[config.mk]
export PLATFORM = ihp-sg13g2
export DESIGN_NAME = input_conditioner
export DESIGN_NICKNAME = d
export VERILOG_FILES = /design/src/rtl/input_conditioner_pkg.sv /design/src/rtl/input_conditioner_debounce_channel.sv /design/src/rtl/input_conditioner.sv
export SDC_FILE = /design/constraint.sdc
export NUM_CORES = 1
export LEC_CHECK = 0
export BUFFER_PORTS_ARGS = -buffer_cell sg13g2_buf_2
export CORE_MARGIN = 25
export CORE_UTILIZATION = 30
export DETAILED_ROUTE_END_ITERATION = 12
export HOLD_SLACK_MARGIN = 0.02
export PLACE_DENSITY = 0.54
export RECOVER_POWER = 25
export REMOVE_ABC_BUFFERS = 1
export SLEW_MARGIN = 10
export SYNTH_ARGS = -nofsm -noshare
export SYNTH_HDL_FRONTEND = slang
export SYNTH_SLANG_ARGS = --single-unit
[constraint.sdc]
create_clock -name i_clock_50mhz -period 1.3 [get_ports i_clock_50mhz]
set_input_delay 0.13 -clock i_clock_50mhz [delete_from_list [all_inputs] [get_ports i_clock_50mhz]]
set_output_delay 0.13 -clock i_clock_50mhz [all_outputs]
set_load 0.01 [all_outputs]
[src/rtl/input_conditioner_pkg.sv]
// ----------------------------------------------------------------------------
// input_conditioner_pkg
//   Shared definitions for the button/switch input conditioner:
//     - deb_state_e : per-channel debounce FSM state
//     - default constants for channel count, debounce length and masks
// ----------------------------------------------------------------------------
package input_conditioner_pkg;

  // Per-channel debounce FSM. The two PEND states remember which stable
  // level the channel came from, so a glitch can fall back to it.
  typedef enum logic [1:0] {
    STABLE_LOW  = 2'd0,
    PEND_HIGH   = 2'd1,
    STABLE_HIGH = 2'd2,
    PEND_LOW    = 2'd3
  } deb_state_e;

  // 10 ms of stability at a 50 MHz system clock.
  localparam int unsigned DEFAULT_CHANNELS        = 4;
  localparam int unsigned DEFAULT_DEBOUNCE_CYCLES = 500000;

  // Channels 0 and 1 are wired to active-low pads on the board.
  localparam logic [3:0] DEFAULT_ACTIVE_LOW_MASK = 4'b0011;

  // Channel 1 (pause) behaves as a push-on/push-off latch.
  localparam logic [3:0] DEFAULT_TOGGLE_MASK = 4'b0010;

endpackage : input_conditioner_pkg

[src/rtl/input_conditioner_debounce_channel.sv]
// ----------------------------------------------------------------------------
// debounce_channel
//   Conditions one raw pad input: polarity correction, two-flop
//   synchroniser, debounce FSM with a stability counter, and registered
//   rise/fall pulses plus an optional toggle-on-press latch.
//
// Parameters
//   DebounceCycles : consecutive stable edges needed to accept a change
//   ActiveLow      : 1 = raw pad is active-low and is inverted first
//   ToggleEn       : 1 = o_toggle inverts on every accepted press
//
// Ports
//   i_clock_50mhz : system clock, rising edge
//   i_reset       : asynchronous active-low reset
//   i_raw         : raw asynchronous pad input
//   o_level       : debounced level, 1 = active
//   o_rise        : one-cycle pulse when o_level goes 0->1
//   o_fall        : one-cycle pulse when o_level goes 1->0
//   o_toggle      : toggle latch (held 0 when ToggleEn = 0)
// ----------------------------------------------------------------------------
module debounce_channel
  import input_conditioner_pkg::*;
#(
  parameter int unsigned DebounceCycles = DEFAULT_DEBOUNCE_CYCLES,
  parameter bit          ActiveLow      = 1'b0,
  parameter bit          ToggleEn       = 1'b0
) (
  input  logic i_clock_50mhz,
  input  logic i_reset,
  input  logic i_raw,
  output logic o_level,
  output logic o_rise,
  output logic o_fall,
  output logic o_toggle
);

  localparam int unsigned CntW = $clog2(DebounceCycles + 1);

  // The count is loaded to 1 on the edge that enters PEND, so the change
  // is accepted on the edge where the count would reach DebounceCycles.
  // Testing against DebounceCycles-1 keeps the counter below the limit.
  localparam logic [CntW-1:0] CntOne  = CntW'(1);
  localparam logic [CntW-1:0] CntLast = CntW'(DebounceCycles - 1);
  localparam logic [CntW-1:0] CntMax  = CntW'(DebounceCycles);

  // Saturating increment: the counter can never wrap past DebounceCycles.
  function automatic logic [CntW-1:0] cnt_inc(input logic [CntW-1:0] c);
    if (c >= CntMax) begin
      return CntMax;
    end
    return c + CntOne;
  endfunction

  logic            raw_active;
  logic            sync_p0;
  logic            sync_p1;
  deb_state_e      state;
  logic [CntW-1:0] cnt;
  logic            level;
  logic            rise;
  logic            fall;
  logic            toggle;

  assign raw_active = ActiveLow ? ~i_raw : i_raw;

  always_ff @(posedge i_clock_50mhz or negedge i_reset) begin
    if (!i_reset) begin
      sync_p0 <= 1'b0;
      sync_p1 <= 1'b0;
      state   <= STABLE_LOW;
      cnt     <= '0;
      level   <= 1'b0;
      rise    <= 1'b0;
      fall    <= 1'b0;
      toggle  <= 1'b0;
    end else begin
      // ---- stage p0/p1: two-flop synchroniser ----
      sync_p0 <= raw_active;
      sync_p1 <= sync_p0;

      // ---- stage p2: debounce FSM on the synchronised value ----
      rise <= 1'b0;
      fall <= 1'b0;

      case (state)
        STABLE_LOW: begin
          if (sync_p1) begin
            if (DebounceCycles == 1) begin
              state  <= STABLE_HIGH;
              level  <= 1'b1;
              rise   <= 1'b1;
              toggle <= ToggleEn ? ~toggle : 1'b0;
            end else begin
              state <= PEND_HIGH;
              cnt   <= CntOne;
            end
          end
        end

        PEND_HIGH: begin
          if (!sync_p1) begin
            // Glitch: fall back silently.
            state <= STABLE_LOW;
            cnt   <= '0;
          end else if (cnt == CntLast) begin
            state  <= STABLE_HIGH;
            cnt    <= '0;
            level  <= 1'b1;
            rise   <= 1'b1;
            toggle <= ToggleEn ? ~toggle : 1'b0;
          end else begin
            cnt <= cnt_inc(cnt);
          end
        end

        STABLE_HIGH: begin
          if (!sync_p1) begin
            if (DebounceCycles == 1) begin
              state <= STABLE_LOW;
              level <= 1'b0;
              fall  <= 1'b1;
            end else begin
              state <= PEND_LOW;
              cnt   <= CntOne;
            end
          end
        end

        PEND_LOW: begin
          if (sync_p1) begin
            state <= STABLE_HIGH;
            cnt   <= '0;
          end else if (cnt == CntLast) begin
            state <= STABLE_LOW;
            cnt   <= '0;
            level <= 1'b0;
            fall  <= 1'b1;
          end else begin
            cnt <= cnt_inc(cnt);
          end
        end

        default: begin
          state <= STABLE_LOW;
          cnt   <= '0;
          level <= 1'b0;
        end
      endcase
    end
  end

  assign o_level  = level;
  assign o_rise   = rise;
  assign o_fall   = fall;
  assign o_toggle = ToggleEn ? toggle : 1'b0;

endmodule : debounce_channel

[src/rtl/input_conditioner.sv]
// ----------------------------------------------------------------------------
// input_conditioner
//   Front end for the counter datapath's pad inputs (set, pause, count,
//   type). Each raw button/switch is polarity-corrected, synchronised and
//   debounced independently, producing a clean level, edge pulses and an
//   optional toggle latch per channel.
//
// Parameters
//   Channels       : number of independent raw inputs
//   DebounceCycles : stable edges required before a level change (1..2^24)
//   ActiveLowMask  : bit set = raw input is active-low
//   ToggleMask     : bit set = channel drives its o_toggle bit
//
// Ports
//   i_clock_50mhz : system clock, all state on its rising edge
//   i_reset       : asynchronous active-low reset; release must already be
//                   synchronous to i_clock_50mhz
//   i_raw         : raw asynchronous pad inputs
//   o_level       : debounced, polarity-corrected levels (1 = active)
//   o_rise        : one-cycle pulses on o_level 0->1
//   o_fall        : one-cycle pulses on o_level 1->0
//   o_toggle      : toggle latches, 0 for channels outside ToggleMask
// ----------------------------------------------------------------------------
module input_conditioner
  import input_conditioner_pkg::*;
#(
  parameter int unsigned          Channels       = DEFAULT_CHANNELS,
  parameter int unsigned          DebounceCycles = DEFAULT_DEBOUNCE_CYCLES,
  parameter logic [Channels-1:0]  ActiveLowMask  = DEFAULT_ACTIVE_LOW_MASK,
  parameter logic [Channels-1:0]  ToggleMask     = DEFAULT_TOGGLE_MASK
) (
  input  logic                i_clock_50mhz,
  input  logic                i_reset,
  input  logic [Channels-1:0] i_raw,
  output logic [Channels-1:0] o_level,
  output logic [Channels-1:0] o_rise,
  output logic [Channels-1:0] o_fall,
  output logic [Channels-1:0] o_toggle
);

  for (genvar g = 0; g < Channels; g++) begin : g_chan
    debounce_channel #(
      .DebounceCycles (DebounceCycles),
      .ActiveLow      (ActiveLowMask[g]),
      .ToggleEn       (ToggleMask[g])
    ) u_chan (
      .i_clock_50mhz (i_clock_50mhz),
      .i_reset       (i_reset),
      .i_raw         (i_raw[g]),
      .o_level       (o_level[g]),
      .o_rise        (o_rise[g]),
      .o_fall        (o_fall[g]),
      .o_toggle      (o_toggle[g])
    );
  end

endmodule : input_conditioner

; Yosys cells after proc, flatten, opt, wreduce, memory -nomap -nowiden
; Cells that the tools add are included.
[totals]
ff_bits = 105
latch_bits = 0
mem_bits_rw = 0
mem_bits_ro = 0
in_bits = 6
output_inout_bits = 16
n_memories = 0
[classes]
n_addsub = 4
n_mul = 0
div_mod_pow = 0
n_lt_le_gt_ge = 4
n_eq_ne = 48
shift = 0
n_mux = 132
bitwise = 3
n_reduce_logical = 21
[ops]
columns = operator, n
row1 = 19-bit two-way mux, 36
row2 = 19-bit one-hot mux with 4 select lines, 4
row3 = 19-bit by 1-bit adder with 19-bit output (second input constant), 4
row4 = 19-bit equality test (second input constant), 4
row5 = 19-bit >= comparator (second input constant), 4
row6 = 1-bit two-way mux, 60
row7 = 2-bit two-way mux, 24
row8 = 2-bit by 1-bit != test with 1-bit output (second input constant), 16
row9 = 2-bit one-hot mux with 4 select lines, 4
row10 = 5-bit AND reduction, 4
row11 = 2-bit equality test (second input constant), 8
row12 = 2-bit != test (second input constant), 8
row13 = 4-bit AND reduction, 4
row14 = 3-bit by 1-bit != test with 1-bit output (second input constant), 4
row15 = 3-bit != test (second input constant), 4
row16 = 2-bit by 1-bit equality test with 1-bit output (second input constant), 4
row17 = 2-bit zero test, 4
row18 = 1-bit one-hot mux with 2 select lines, 4
row19 = 2-bit AND reduction, 4
row20 = 2-bit nonzero test, 4
row21 = 1-bit inverter, 3
row22 = 3-bit AND reduction, 1

; Logic depth before layout (Yosys ltp)
; Gate-level depths: netlist of the first run.
[logic_depth]
depth_word = 9
depth_mapped = 8
ltp_nobuf = 5

; Modules after synthesis
; From an unflattened synthesis of the first run, not the netlist that was laid out.
[unflattened]
hier_cells = 697
hier_area_um2 = 10753.2
[by_module_without_submodules]
columns = module, n_inst, cells_each, area_per_inst_um2, seq_area_each_um2
row1 = debounce_channel at g_chan[2].u_chan, 1, 176, 2756.0, 1273.7
row2 = debounce_channel at g_chan[3].u_chan, 1, 175, 2696.0, 1273.7
row3 = debounce_channel at g_chan[1].u_chan, 1, 173, 2676.1, 1322.7
row4 = debounce_channel at g_chan[0].u_chan, 1, 173, 2625.1, 1273.7

; Worst setup path after synthesis of the first run
; OpenSTA, ideal clock, no wires.
[synth_path]
path_type = register to register
start = reg g_chan[3].u_chan.cnt[10]
end = reg g_chan[3].u_chan.cnt[10]
setup_ns = 0.127
arrival_time_ns = 1.018
path_slack_ns = 0.156
path_stages_with_launch = 8
path_buffers = 2
path_cell_list = dfrbpq_1 or4_1 nand2b_1 o21ai_1 buf_8 buf_4 nand3_1 a22oi_1
[synth_via]
elab_chain_cells = 9
[synth_lines]
columns = item, line
row1 = "start, declared", input_conditioner_debounce_channel.sv:58  ; logic [CntW-1:0] cnt;
row2 = "start signal, assigned", input_conditioner_debounce_channel.sv:95  ; cnt <= CntOne;
row3 = "start signal, assigned", input_conditioner_debounce_channel.sv:112  ; cnt <= cnt_inc(cnt);
row4 = "start signal, assigned", input_conditioner_debounce_channel.sv:124  ; cnt <= CntOne;
row5 = 19-bit >= comparator, input_conditioner_debounce_channel.sv:48  ; if (c >= CntMax) begin
row6 = 1-bit two-way mux, input_conditioner_debounce_channel.sv:48
row7 = 1-bit two-way mux, "input_conditioner_debounce_channel.sv:105, input_conditioner_debounce_channel.sv:133"
row8 = "1-bit two-way mux, on equally long branches", "input_conditioner_debounce_channel.sv:130, input_conditioner_debounce_channel.sv:101"
row9 = 1-bit two-way mux, input_conditioner_debounce_channel.sv:85  ; case (state)
row10 = 19-bit two-way mux, input_conditioner_debounce_channel.sv:51  ; return c + CntOne;
row11 = "19-bit two-way mux, on equally long branches", "input_conditioner_debounce_channel.sv:133, input_conditioner_debounce_channel.sv:105"
row12 = "19-bit two-way mux, on equally long branches", "input_conditioner_debounce_channel.sv:130, input_conditioner_debounce_channel.sv:101"
row13 = 19-bit one-hot mux with 4 select lines (*), input_conditioner_debounce_channel.sv:85
; Every way passes the cells marked *; elsewhere a longest branch is shown, timed or not. The select of a mux whose other input is x is not followed.
; A chain may end at the register's enable or synchronous reset.

; Final worst setup path of the first run
[layout_path]
start = reg g_chan[2].u_chan.cnt[17]
end = reg g_chan[2].u_chan.cnt[7]
[layout_via]
elab_chain_cells = 9
[layout_lines]
columns = item, line
row1 = "start, declared", input_conditioner_debounce_channel.sv:58
row2 = "start signal, assigned", input_conditioner_debounce_channel.sv:95
row3 = "start signal, assigned", input_conditioner_debounce_channel.sv:112
row4 = "start signal, assigned", input_conditioner_debounce_channel.sv:124
row5 = 19-bit >= comparator, input_conditioner_debounce_channel.sv:48
row6 = 1-bit two-way mux, input_conditioner_debounce_channel.sv:48
row7 = 1-bit two-way mux, "input_conditioner_debounce_channel.sv:105, input_conditioner_debounce_channel.sv:133"
row8 = "1-bit two-way mux, on equally long branches", "input_conditioner_debounce_channel.sv:130, input_conditioner_debounce_channel.sv:101"
row9 = 1-bit two-way mux, input_conditioner_debounce_channel.sv:85
row10 = 19-bit two-way mux, input_conditioner_debounce_channel.sv:51
row11 = "19-bit two-way mux, on equally long branches", "input_conditioner_debounce_channel.sv:133, input_conditioner_debounce_channel.sv:105"
row12 = "19-bit two-way mux, on equally long branches", "input_conditioner_debounce_channel.sv:130, input_conditioner_debounce_channel.sv:101"
row13 = 19-bit one-hot mux with 4 select lines (*), input_conditioner_debounce_channel.sv:85
; Marks and branches as above.

==> impl_results.md, run 1 <==
* Initial Util at 0.305
* Final Instance Area at 12,800 um^2
* Commonest non-fill, non-tap cell in the layout: buf_1
* Clk sinks at 105
* Ys Warns at 1
* Port Buf Inserts at 18
* Placed Area at 11,800 um^2
* Antenna cell count at 0
* Final Cycle Share at 0.949
* Critical Path Sink Type: register
* DRT Pass-1 Iters at 4
* Critical Path RT at 1.49 ns
* Max-fanout violation count at 1
* Setup CP Type: reg -> reg
* Mux share of post-synthesis cell area at 0.00475
* Slew @ Worst Pin at 0.267 ns
* PwrDens at 600 nW/um^2
* Synthesis-to-layout area growth at 11.8%
* XOR/XNOR share of the synthesized area at 0.0127
* HPWL Detailed at 14,700 um
* Clock latency on the worst-skew pair at 0.30 ns
* Launching point of the worst reg2reg path: g_chan[2].u_chan.cnt[17]
* GRT Util Overall at 0.0443
* Layout cell share with drive strength beyond 1 at 0.0968
* Clock Root Buffer: buf_8
* Outcome: finished with violations
* Nets at between 800 and 900
* RSZ-0062 raised after global routing: yes
* Die height at 246 um
* Simple-Gate Fraction of Synth Area at 0.322
* Most frequent cells in the layout: buf_1, dfrbpq_1, nand3_1
* Worst-case reg-to-reg path depth at 6
* Top-level I/O count at 22
* Leak at 1.60 uW
* Final Max Tran Viols at 0
* Vias in the first global route at 5,481
* Pin count of the biggest net entering global routing at 17
* Grt total ovfl at 0
* Post-synthesis compound-gate area fraction at 0.108
* H-tree Lvls at 4
* Clock transition at path regs at ~0.030 ns
* Core Area at 37,600 um^2
* Final Total Pwr at 7700 uW
* Worst-path fanout max at 6
* Filler cell count at between 2,000 and 2,500
* First-pass GRT wire length at roughly 33,000 um
* Max-cap violations at 0
* Syn avg cell area at about 15 um^2
* Max-Slew Margin vs Limit at 0.893
* Post-synthesis instance area at 11,500 um^2
* Vias per inst at ~6.3
* Initial DRC Count at between 200 and 250
* Reg2Reg Setup Slack at roughly 0.066 ns
* Final core utilization at 0.341
* Row cnt at between 50 and 60
* Die width at 246 um
* Area of the multi-input gates at 5160 um^2
* Fin Hold WS at about 0.18 ns
* Setup violators final at 0
* Critical R2R Capture: g_chan[2].u_chan.cnt[7]
* Max VDD drop at around 15 mV
* Tmin final at 1.23 ns
* Mapped Cells at 771
* Hold Path Class: in -> async
* Post-synthesis sequential area ratio at 0.448
* Worst Path Arrival at 1.42 ns
* DRC viols at 0
* Clock skew at between 0.004 and 0.005 ns
* Violated checks: max-fanout violations
* Post-DRT Antenna Nets at 0
* FMAX at 811 MHz
* WL per Instance at 22.5 um
* Tapcells at 0
* Startpoint types: register
* CTS tree: built
* Largest family of logic cells by synthesized area: simple AND/OR/NAND/NOR gates
* Die Area at between 60,000 and 70,000 um^2
* TritonCTS Buffers at 17
* Placer Congestion at 0.457
* WL final at 19,800 um
* Synth Flop Type: dfrbpq_1
* Clk buf depth at 2
* Seq cells post-synth at 105
* Final Hold Viols at 0
* Initial antenna violation count at 0
* Cell variety after synth at 35
* Flip-flop and latch area at 5150 um^2
* Via count at 5,516
==> how the worst max path moves through the flow <==
stage / start / to / cells past startpoint
finish: g_chan[2].u_chan.cnt[17] / g_chan[2].u_chan.cnt[7] / 6
CTS: g_chan[3].u_chan.cnt[10] / g_chan[3].u_chan.cnt[1] / 7
global route: g_chan[2].u_chan.cnt[17] / g_chan[2].u_chan.cnt[7] / 6
floorplan: g_chan[3].u_chan.cnt[10] / g_chan[3].u_chan.cnt[15] / 5
detailed placement: g_chan[3].u_chan.cnt[10] / g_chan[3].u_chan.cnt[1] / 7
global placement: g_chan[2].u_chan.cnt[17] / g_chan[2].u_chan.cnt[7] / 6
==> sequential cells by signal (all words and copies together), names as in the netlist <==
| signal | flops |
|---|---|
| g_chan.u_chan.cnt | 76 |
| g_chan.u_chan.sync_p0 | 4 |
| g_chan.u_chan.o_fall | 4 |
| g_chan.u_chan.o_toggle | 1 |
| g_chan.u_chan.o_rise | 4 |
| g_chan.u_chan.sync_p1 | 4 |
| g_chan.u_chan.o_level | 4 |
| g_chan.u_chan.state | 8 |
==> metal layers <==
layer / track usage / routed length, um / vias up / share of wire
Metal3: 0.0759 / 9210 / 62 / 0.47
Metal4: 0 / 261 / 2 / 0.013
Metal1: - / - / 2972 / -
Metal2: 0.104 / 10300 / 2480 / 0.52
Metal5: 0 / 1 / - / 0.000051
==> through the flow <==
step / cells / setup WS (ns) / setup TNS (ns)
finish: 878 / 0.0662 / 0
global route: 878 / -0.00729 / -0.0110
CTS: 860 / 0.0109 / 0
detailed placement: 832 / 0.0199 / 0
global placement: 832 / 0.0667 / 0
floorplan: 693 / -0.338 / -5.26
==> cells in the mapped netlist, types with 3 or more instances <==
| cell | n | share of area |
|---|---|---|
| xor2_1 | 8 | 0.010 |
| or2_1 | 6 | 0.0047 |
| nor3_1 | 21 | 0.017 |
| a21o_1 | 10 | 0.011 |
| and3_1 | 8 | 0.0089 |
| and2_1 | 14 | 0.011 |
| nor4_1 | 11 | 0.010 |
| nand2_1 | 67 | 0.042 |
| and4_1 | 9 | 0.011 |
| buf_4 | 13 | 0.016 |
| a21oi_1 | 36 | 0.028 |
| buf_2 | 19 | 0.015 |
| inv_1 | 60 | 0.028 |
| nor2_1 | 65 | 0.041 |
| nor4_2 | 5 | 0.0095 |
| dfrbpq_1 | 105 | 0.45 |
| mux2_1 | 3 | 0.0047 |
| a22oi_1 | 27 | 0.026 |
| buf_1 | 39 | 0.025 |
| nand2b_1 | 6 | 0.0047 |
| buf_8 | 9 | 0.019 |
| nand3_1 | 85 | 0.067 |
| nand3b_1 | 11 | 0.012 |
| or3_1 | 7 | 0.0078 |
| nor3_2 | 5 | 0.0071 |
| or4_1 | 14 | 0.018 |
| nand4_1 | 47 | 0.045 |
| o21ai_1 | 51 | 0.040 |
==> worst max-delay path, cell delays in order (launching register included) <==
cell and delay, ns:
dfrbpq_1 0.21, nand4_1 0.21, or2_1 0.17, a21oi_1 0.22, buf_1 0.16, nor2_1 0.05
a21o_1 0.10
==> area by class of cell <==
cell class	instances	area share
Clock buffer	17	0.0584
Clock inverter	7	0.00297
Inverter	60	0.0255
Multi-Input combinational cell	525	0.402
Sequential cell	105	0.401
Tie cell	3	0.00170
Timing Repair Buffer	161	0.108
==> where the power goes <==
group / switching [uW] / total [uW] / internal [uW]
logic: 209 / 334 / 125
registers: 55.2 / 4530 / 4480
clock network: 971 / 2830 / 1860
total: 1230 / 7700 / 6460
==> cells by family (layout without fill, tap and decap cells) <==
logic type,count (synthesis),count (layout)
multiplexers,3,3
AND/OR/NAND/NOR,386,386
buffers and inverters,140,245
XOR/XNOR,10,10
other,1,3
flip-flops,105,105
AO/OA/AOI/OAI,126,126
==> timing repair <==
action                                 in CTS  in global routing
endpoints found under the hold margin       4                  0
hold buffers                                4                  0
setup buffers                               0                 18
setup endpoints to repair                   0                 43
gates resized for setup                     0                 10
Power figures use the tool's default switching activity.
==> inputs of run 2 (changes only) <==
BUFFER_PORTS_ARGS = default   (was -buffer_cell sg13g2_buf_2)
DONT_BUFFER_PORTS = 1   (was default)
PLACE_DENSITY = 0.53   (was 0.54)
SETUP_SLACK_MARGIN = 0.05   (was default)
==> impl_results.md, run 2 (synthesized netlist as in run 1, its figures left out) <==
* Pin count of the biggest net entering global routing at 91
* Setup CP Type: reg -> reg
* Crit-path leading delay family: simple AND/OR/NAND/NOR gates
* Highest routed metal layer: Metal4
* Startpoint types: register
* DRC viols at 0
* WL final at 20,300 um
* Setup violators final at 0
* Critical path origin: g_chan[3].u_chan.cnt[14]
* Clk sinks at 105
* Antenna cell count at 0
* Row cnt at 51
* Slew @ Worst Pin at between 0.2 and 0.3 ns
* Tapcells at 0
* Critical Path Sink Type: register
* Die Area at 60,300 um^2
* Number of flip-flops in the largest register at 76
* Critical-path top delay cell: or4_1
* Initial Util at 0.305
* Core Area at 37,600 um^2
* RSZ-0062 raised after global routing: yes
* Clk buf depth at 2
* Placed Area at 11,400 um^2
* Most frequent cells in the layout: buf_1, dfrbpq_1, nand3_1
* WL Metal2 at about 11,000 um
* Max-fanout violation count at 1
* Clock latency on the worst-skew pair at 0.31 ns
* Placer Congestion at 0.454
* GRT Util Overall at 0.0441
* Violated checks: negative hold slack, max-fanout violations
* TritonCTS Buffers at 17
* Cell breakdown of the critical path: or4_1 > nand2b_1 > o21ai_1 > buf_1 > buf_2 > nand4_1 > a22oi_1
* Clock Root Buffer: buf_8
* WL Metal4 at 364 um
* Nets at 864
* Die width at 246 um
* Final Hold Viols at 27
* Setup TNS at 0 ns
* Top-level I/O count at 22
* Tmin final at around 1.2 ns
* Vias in the first global route at between 5,000 and 6,000
* Launching point of the worst reg2reg path: g_chan[3].u_chan.cnt[14]
* Worst Path Arrival at roughly 1.4 ns
* First-pass GRT wire length at roughly 32,000 um
* Vias per inst at around 6.4
* Max-Slew Margin vs Limit at 0.894
* Commonest non-fill, non-tap cell in the layout: buf_1
* Port Buf Inserts at 0
* PwrDens at 603 nW/um^2
* Most flops, register: g_chan.u_chan.cnt
* Clock skew at 0.00573 ns
* Biggest regs: g_chan.u_chan.cnt: 76 flops, g_chan.u_chan.state: 8 flops
* WL per Instance at about 24 um
* Max VDD drop at 10.5 mV
* Synthesis-to-layout area growth at 10.5%
* FMAX at 814 MHz
* Clock transition at path regs at 0.03 ns
* Final Instance Area at 12,700 um^2
* DRT Pass-1 Iters at 4
* Initial antenna violation count at 0
* HPWL Detailed at 14,000 um
* Final core utilization at 0.337
* CTS tree: built
* Max-cap violations at 0
* H-tree Lvls at 4
* Stages on worst setup path at 7
* Worst-case reg-to-reg path depth at 7
* Final Cycle Share at 0.945
* Initial DRC Count at 268
* Post-DRT Antenna Nets at 0
* Outcome: finished with violations
* WP buf/inv at 2
* Leak at approximately 1.6 uW
* CP max stage delay at 0.21 ns
* Final Max Tran Viols at 0
* Layout cell share with drive strength beyond 1 at 0.0985
* Hold Path Class: in -> async
* Critical Path RT at 1.47 ns
* Metal3 WL at ~9100 um
* Fin Hold WS at -0.0503 ns
* Via count at roughly 5,500
* Grt total ovfl at 0
* Worst-path fanout max at 7
* Die height at 246 um
run 2: cell types whose count changed in the layout (fill, tap and decap cells not counted), sizes merged:
cell         previous run  this run
buf                   174       158
dlygate4sd3             4         5
run 2: what timing repair did:
action / in CTS / in global routing
pin swaps: 1 / 30
setup endpoints to repair: 7 / 68
hold buffers: 5 / 0
setup buffers: 2 / 39
gates resized for setup: 1 / 33
endpoints found under the hold margin: 20 / 0
run 2: layer usage:
metal,track usage,up-vias
Metal3,0.0735,91
Metal5,0,-
Metal2,0.106,2507
Metal4,0.000283,0
Metal1,-,2946
run 2: area by class of cell:
cell class	instances	area, um^2
flip-flops and latches	105	5160
multi-input cells	525	5190
repair buffers	146	1190
tie cells	3	21.8
inverters	60	327
fillers	2440	24900
clock inverters	7	38.1
clock buffers	17	749
run 2: worst paths after layout:
path	to	slack, ns
max in group asynchronous	g_chan[1].u_chan.o_toggle	0.38
hold reg to reg	g_chan[0].u_chan.sync_p1	0.19
hold / removal	g_chan[0].u_chan.sync_p0	-0.05
min in group i_clock_50mhz	g_chan[0].u_chan.sync_p1	0.19
setup / recovery	g_chan[3].u_chan.cnt[6]	0.07
setup reg to reg	g_chan[3].u_chan.cnt[6]	0.07
run 2: metrics by stage:
step                      instances  total power, uW  setup slack (ns)
after floorplan                 693             4730            -0.338
after global placement          791             4820            0.0936
after detailed placement        791             4820            0.0108
after CTS                       822             7690            0.0290
after global routing            863             7880            0.0139
final                           863             7650            0.0717
run 2: power by group:
group,switching [uW],internal (uW)
registers,55.9,4480
clock network,969,1860
logic,172,111
==> inputs of run 3 (changes only) <==
--- a/config.mk
+++ b/config.mk
@@ -8,8 +8,9 @@
 export CORE_MARGIN = 25
 export CORE_UTILIZATION = 30
+export CTS_BUF_LIST = sg13g2_buf_8
 export DETAILED_ROUTE_END_ITERATION = 12
 export DONT_BUFFER_PORTS = 1
 export HOLD_SLACK_MARGIN = 0.02
-export PLACE_DENSITY = 0.53
+export PLACE_DENSITY = 0.42
 export RECOVER_POWER = 25
 export REMOVE_ABC_BUFFERS = 1
==> constraint.sdc (replaced) <==
create_clock -name i_clock_50mhz -period 1.3 [get_ports i_clock_50mhz]
set_input_delay 0.39 -clock i_clock_50mhz [delete_from_list [all_inputs] [get_ports i_clock_50mhz]]
set_output_delay 0.39 -clock i_clock_50mhz [all_outputs]
set_load 0.01 [all_outputs]
==> impl_results.md, run 3 (synthesized netlist as in run 1, its figures left out) <==
* Critical Path Sink Type: register
* Vias per inst at 6.49
* CTS tree: built
* WP buf/inv at 3
* Metal3 WL at 9710 um
* Pre-CTS WS at 0.0154 ns
* Stages on worst setup path at 8
* Grt total ovfl at 0
* Post-DRT Antenna Nets at 0
* Critical Path RT at roughly 1.4 ns
* Via count at 5,634
* Core Area at 37,600 um^2
* Combinational share of power at 0.042
* Setup violators final at 0
* Die Area at 60,300 um^2
* Worst-case reg-to-reg path depth at 8
* Crit-path leading delay family: simple AND/OR/NAND/NOR gates
* Final core utilization at 0.335
* Antenna cell count at 0
* Hold buffers post-CTS at 0
* Violated checks: max-fanout violations
* Die height at approximately 250 um
* Sw frac at 0.160
* Max-fanout violation count at 1
* Row cnt at 51
* Most flops, register: g_chan.u_chan.cnt
* HPWL Detailed at 14,900 um
* Tmin final at 1.27 ns
* Tapcells at 0
* Final WS setup at 0.0329 ns
* TritonCTS Buffers at 17
* Vias in the first global route at around 5,500
* Top-level I/O count at 22
* RSZ-0062 raised after global routing: yes
* Clk buf depth at 2
* Initial Util at 0.305
* WL Metal4 at 359 um
* Slew @ Worst Pin at 0.232 ns
* Leak at 1.61 uW
* Die width at 246 um
* Hold Path Class: in -> reg
* Nets at about 870
* Clock Root Buffer: buf_8
* DRC viols at 0
* Cell breakdown of the critical path: or4_1 > buf_2 > nor4_2 > buf_1 > nand3_1 > buf_1 > nand2_1 > o21ai_1
* Final Max Tran Viols at 0
* WL per Instance at 24.6 um
* Layout cell share with drive strength beyond 1 at 0.129
* Placer Congestion at 0.453
* Clock transition at path regs at 0.04 ns
* H-tree Lvls at 4
* Critical path's most frequent cell: buf_1
* Power share of the clock group at 0.273
* Max-cap violations at 0
* GRT Util Overall at 0.0455
* Pin count of the biggest net entering global routing at roughly 110
* Clock latency on the worst-skew pair at 0.24 ns
* Most frequent cells in the layout: buf_1, dfrbpq_1, nand3_1
* Final Cycle Share at 0.975
* Number of flip-flops in the largest register at 76
* DRT Pass-1 Iters at 4
* Critical-path top delay cell: or4_1
* Clock skew at 0.00398 ns
* Final Hold Viols at 0
* Power Internal at around 5600 uW
* Startpoint types: register
* Final Total Pwr at ~6600 uW
* Port Buf Inserts at 0
* FMAX at just under 800 MHz
* Flop pwr share at 0.685
* Commonest non-fill, non-tap cell in the layout: buf_1
* Initial antenna violation count at 0
* CP max stage delay at 0.22 ns
* Max-Slew Margin vs Limit at 0.908
* Worst Path Arrival at roughly 1.4 ns
* Biggest regs: g_chan.u_chan.cnt: 76 flops, g_chan.u_chan.state: 8 flops
* Hold Crit Depth at 0
* WL Metal2 at roughly 11,000 um
* Max VDD drop at 10.4 mV
* PwrDens at 525 nW/um^2
* NetSw at 1060 uW
* Initial DRC Count at 287
* Worst-path fanout max at 3
* Setup CP Type: reg -> reg
* First-pass GRT wire length at between 30,000 and 40,000 um
* Outcome: finished with violations
* Synthesis-to-layout area growth at 9.84%
* Clk sinks at ~110
* Filler cell count at 2,482
* WL final at around 21,000 um
run 3: through the flow:
stage	std cells	hold WS (ns)	setup TNS, ns	instance area (um^2)
floorplan	693	0.184	-5.26	10600
detailed placement	802	0.186	0	11600
finish	868	0.182	0	12600
global route	868	0.144	-0.170	12600
CTS	831	0.157	0	12100
global placement	802	0.184	0	11600
run 3: final timing paths:
check / end / startpoint / slack [ns]
setup / recovery: g_chan[3].u_chan.state[1] / g_chan[3].u_chan.cnt[14] / 0.03
hold / removal: g_chan[3].u_chan.sync_p0 / i_raw[3] / 0.18
setup reg to reg: g_chan[3].u_chan.state[1] / g_chan[3].u_chan.cnt[14] / 0.03
hold reg to reg: g_chan[1].u_chan.sync_p1 / g_chan[1].u_chan.sync_p0 / 0.19
max in group asynchronous: g_chan[2].u_chan.sync_p1 / i_reset / 0.94
min in group asynchronous: g_chan[1].u_chan.cnt[12] / i_reset / 0.28
run 3: timing repair:
action	4_1_cts	5_1_grt
setup buffers	5	37
endpoints found under the setup margin	9	66
resized for setup	2	54
pin swaps	3	42
run 3: power by group through the flow:
stage	clock, uW	sequential, uW	combinational [uW]
2_1_floorplan	0	4570	158
3_3_place_gp	0	4570	259
3_5_place_dp	0	4570	262
4_1_cts	1880	4520	264
5_1_grt	1980	4540	312
6_report	1810	4530	280
run 3: area by class of cell:
type,instances,area (um^2),share of cell area
Multi-Input combinational cell,525,5260,0.418
Sequential cell,105,5160,0.410
Timing Repair Buffer,151,1390,0.110
Clock buffer,17,401,0.0318
Inverter,60,327,0.0259
Clock inverter,7,38.1,0.00302
Tie cell,3,21.8,0.00173
run 3: routing by layer:
metal	global-route usage	part of all wire
Metal4	0	0.017
Metal2	0.107	0.53
Metal5	0	0
Metal3	0.0773	0.45
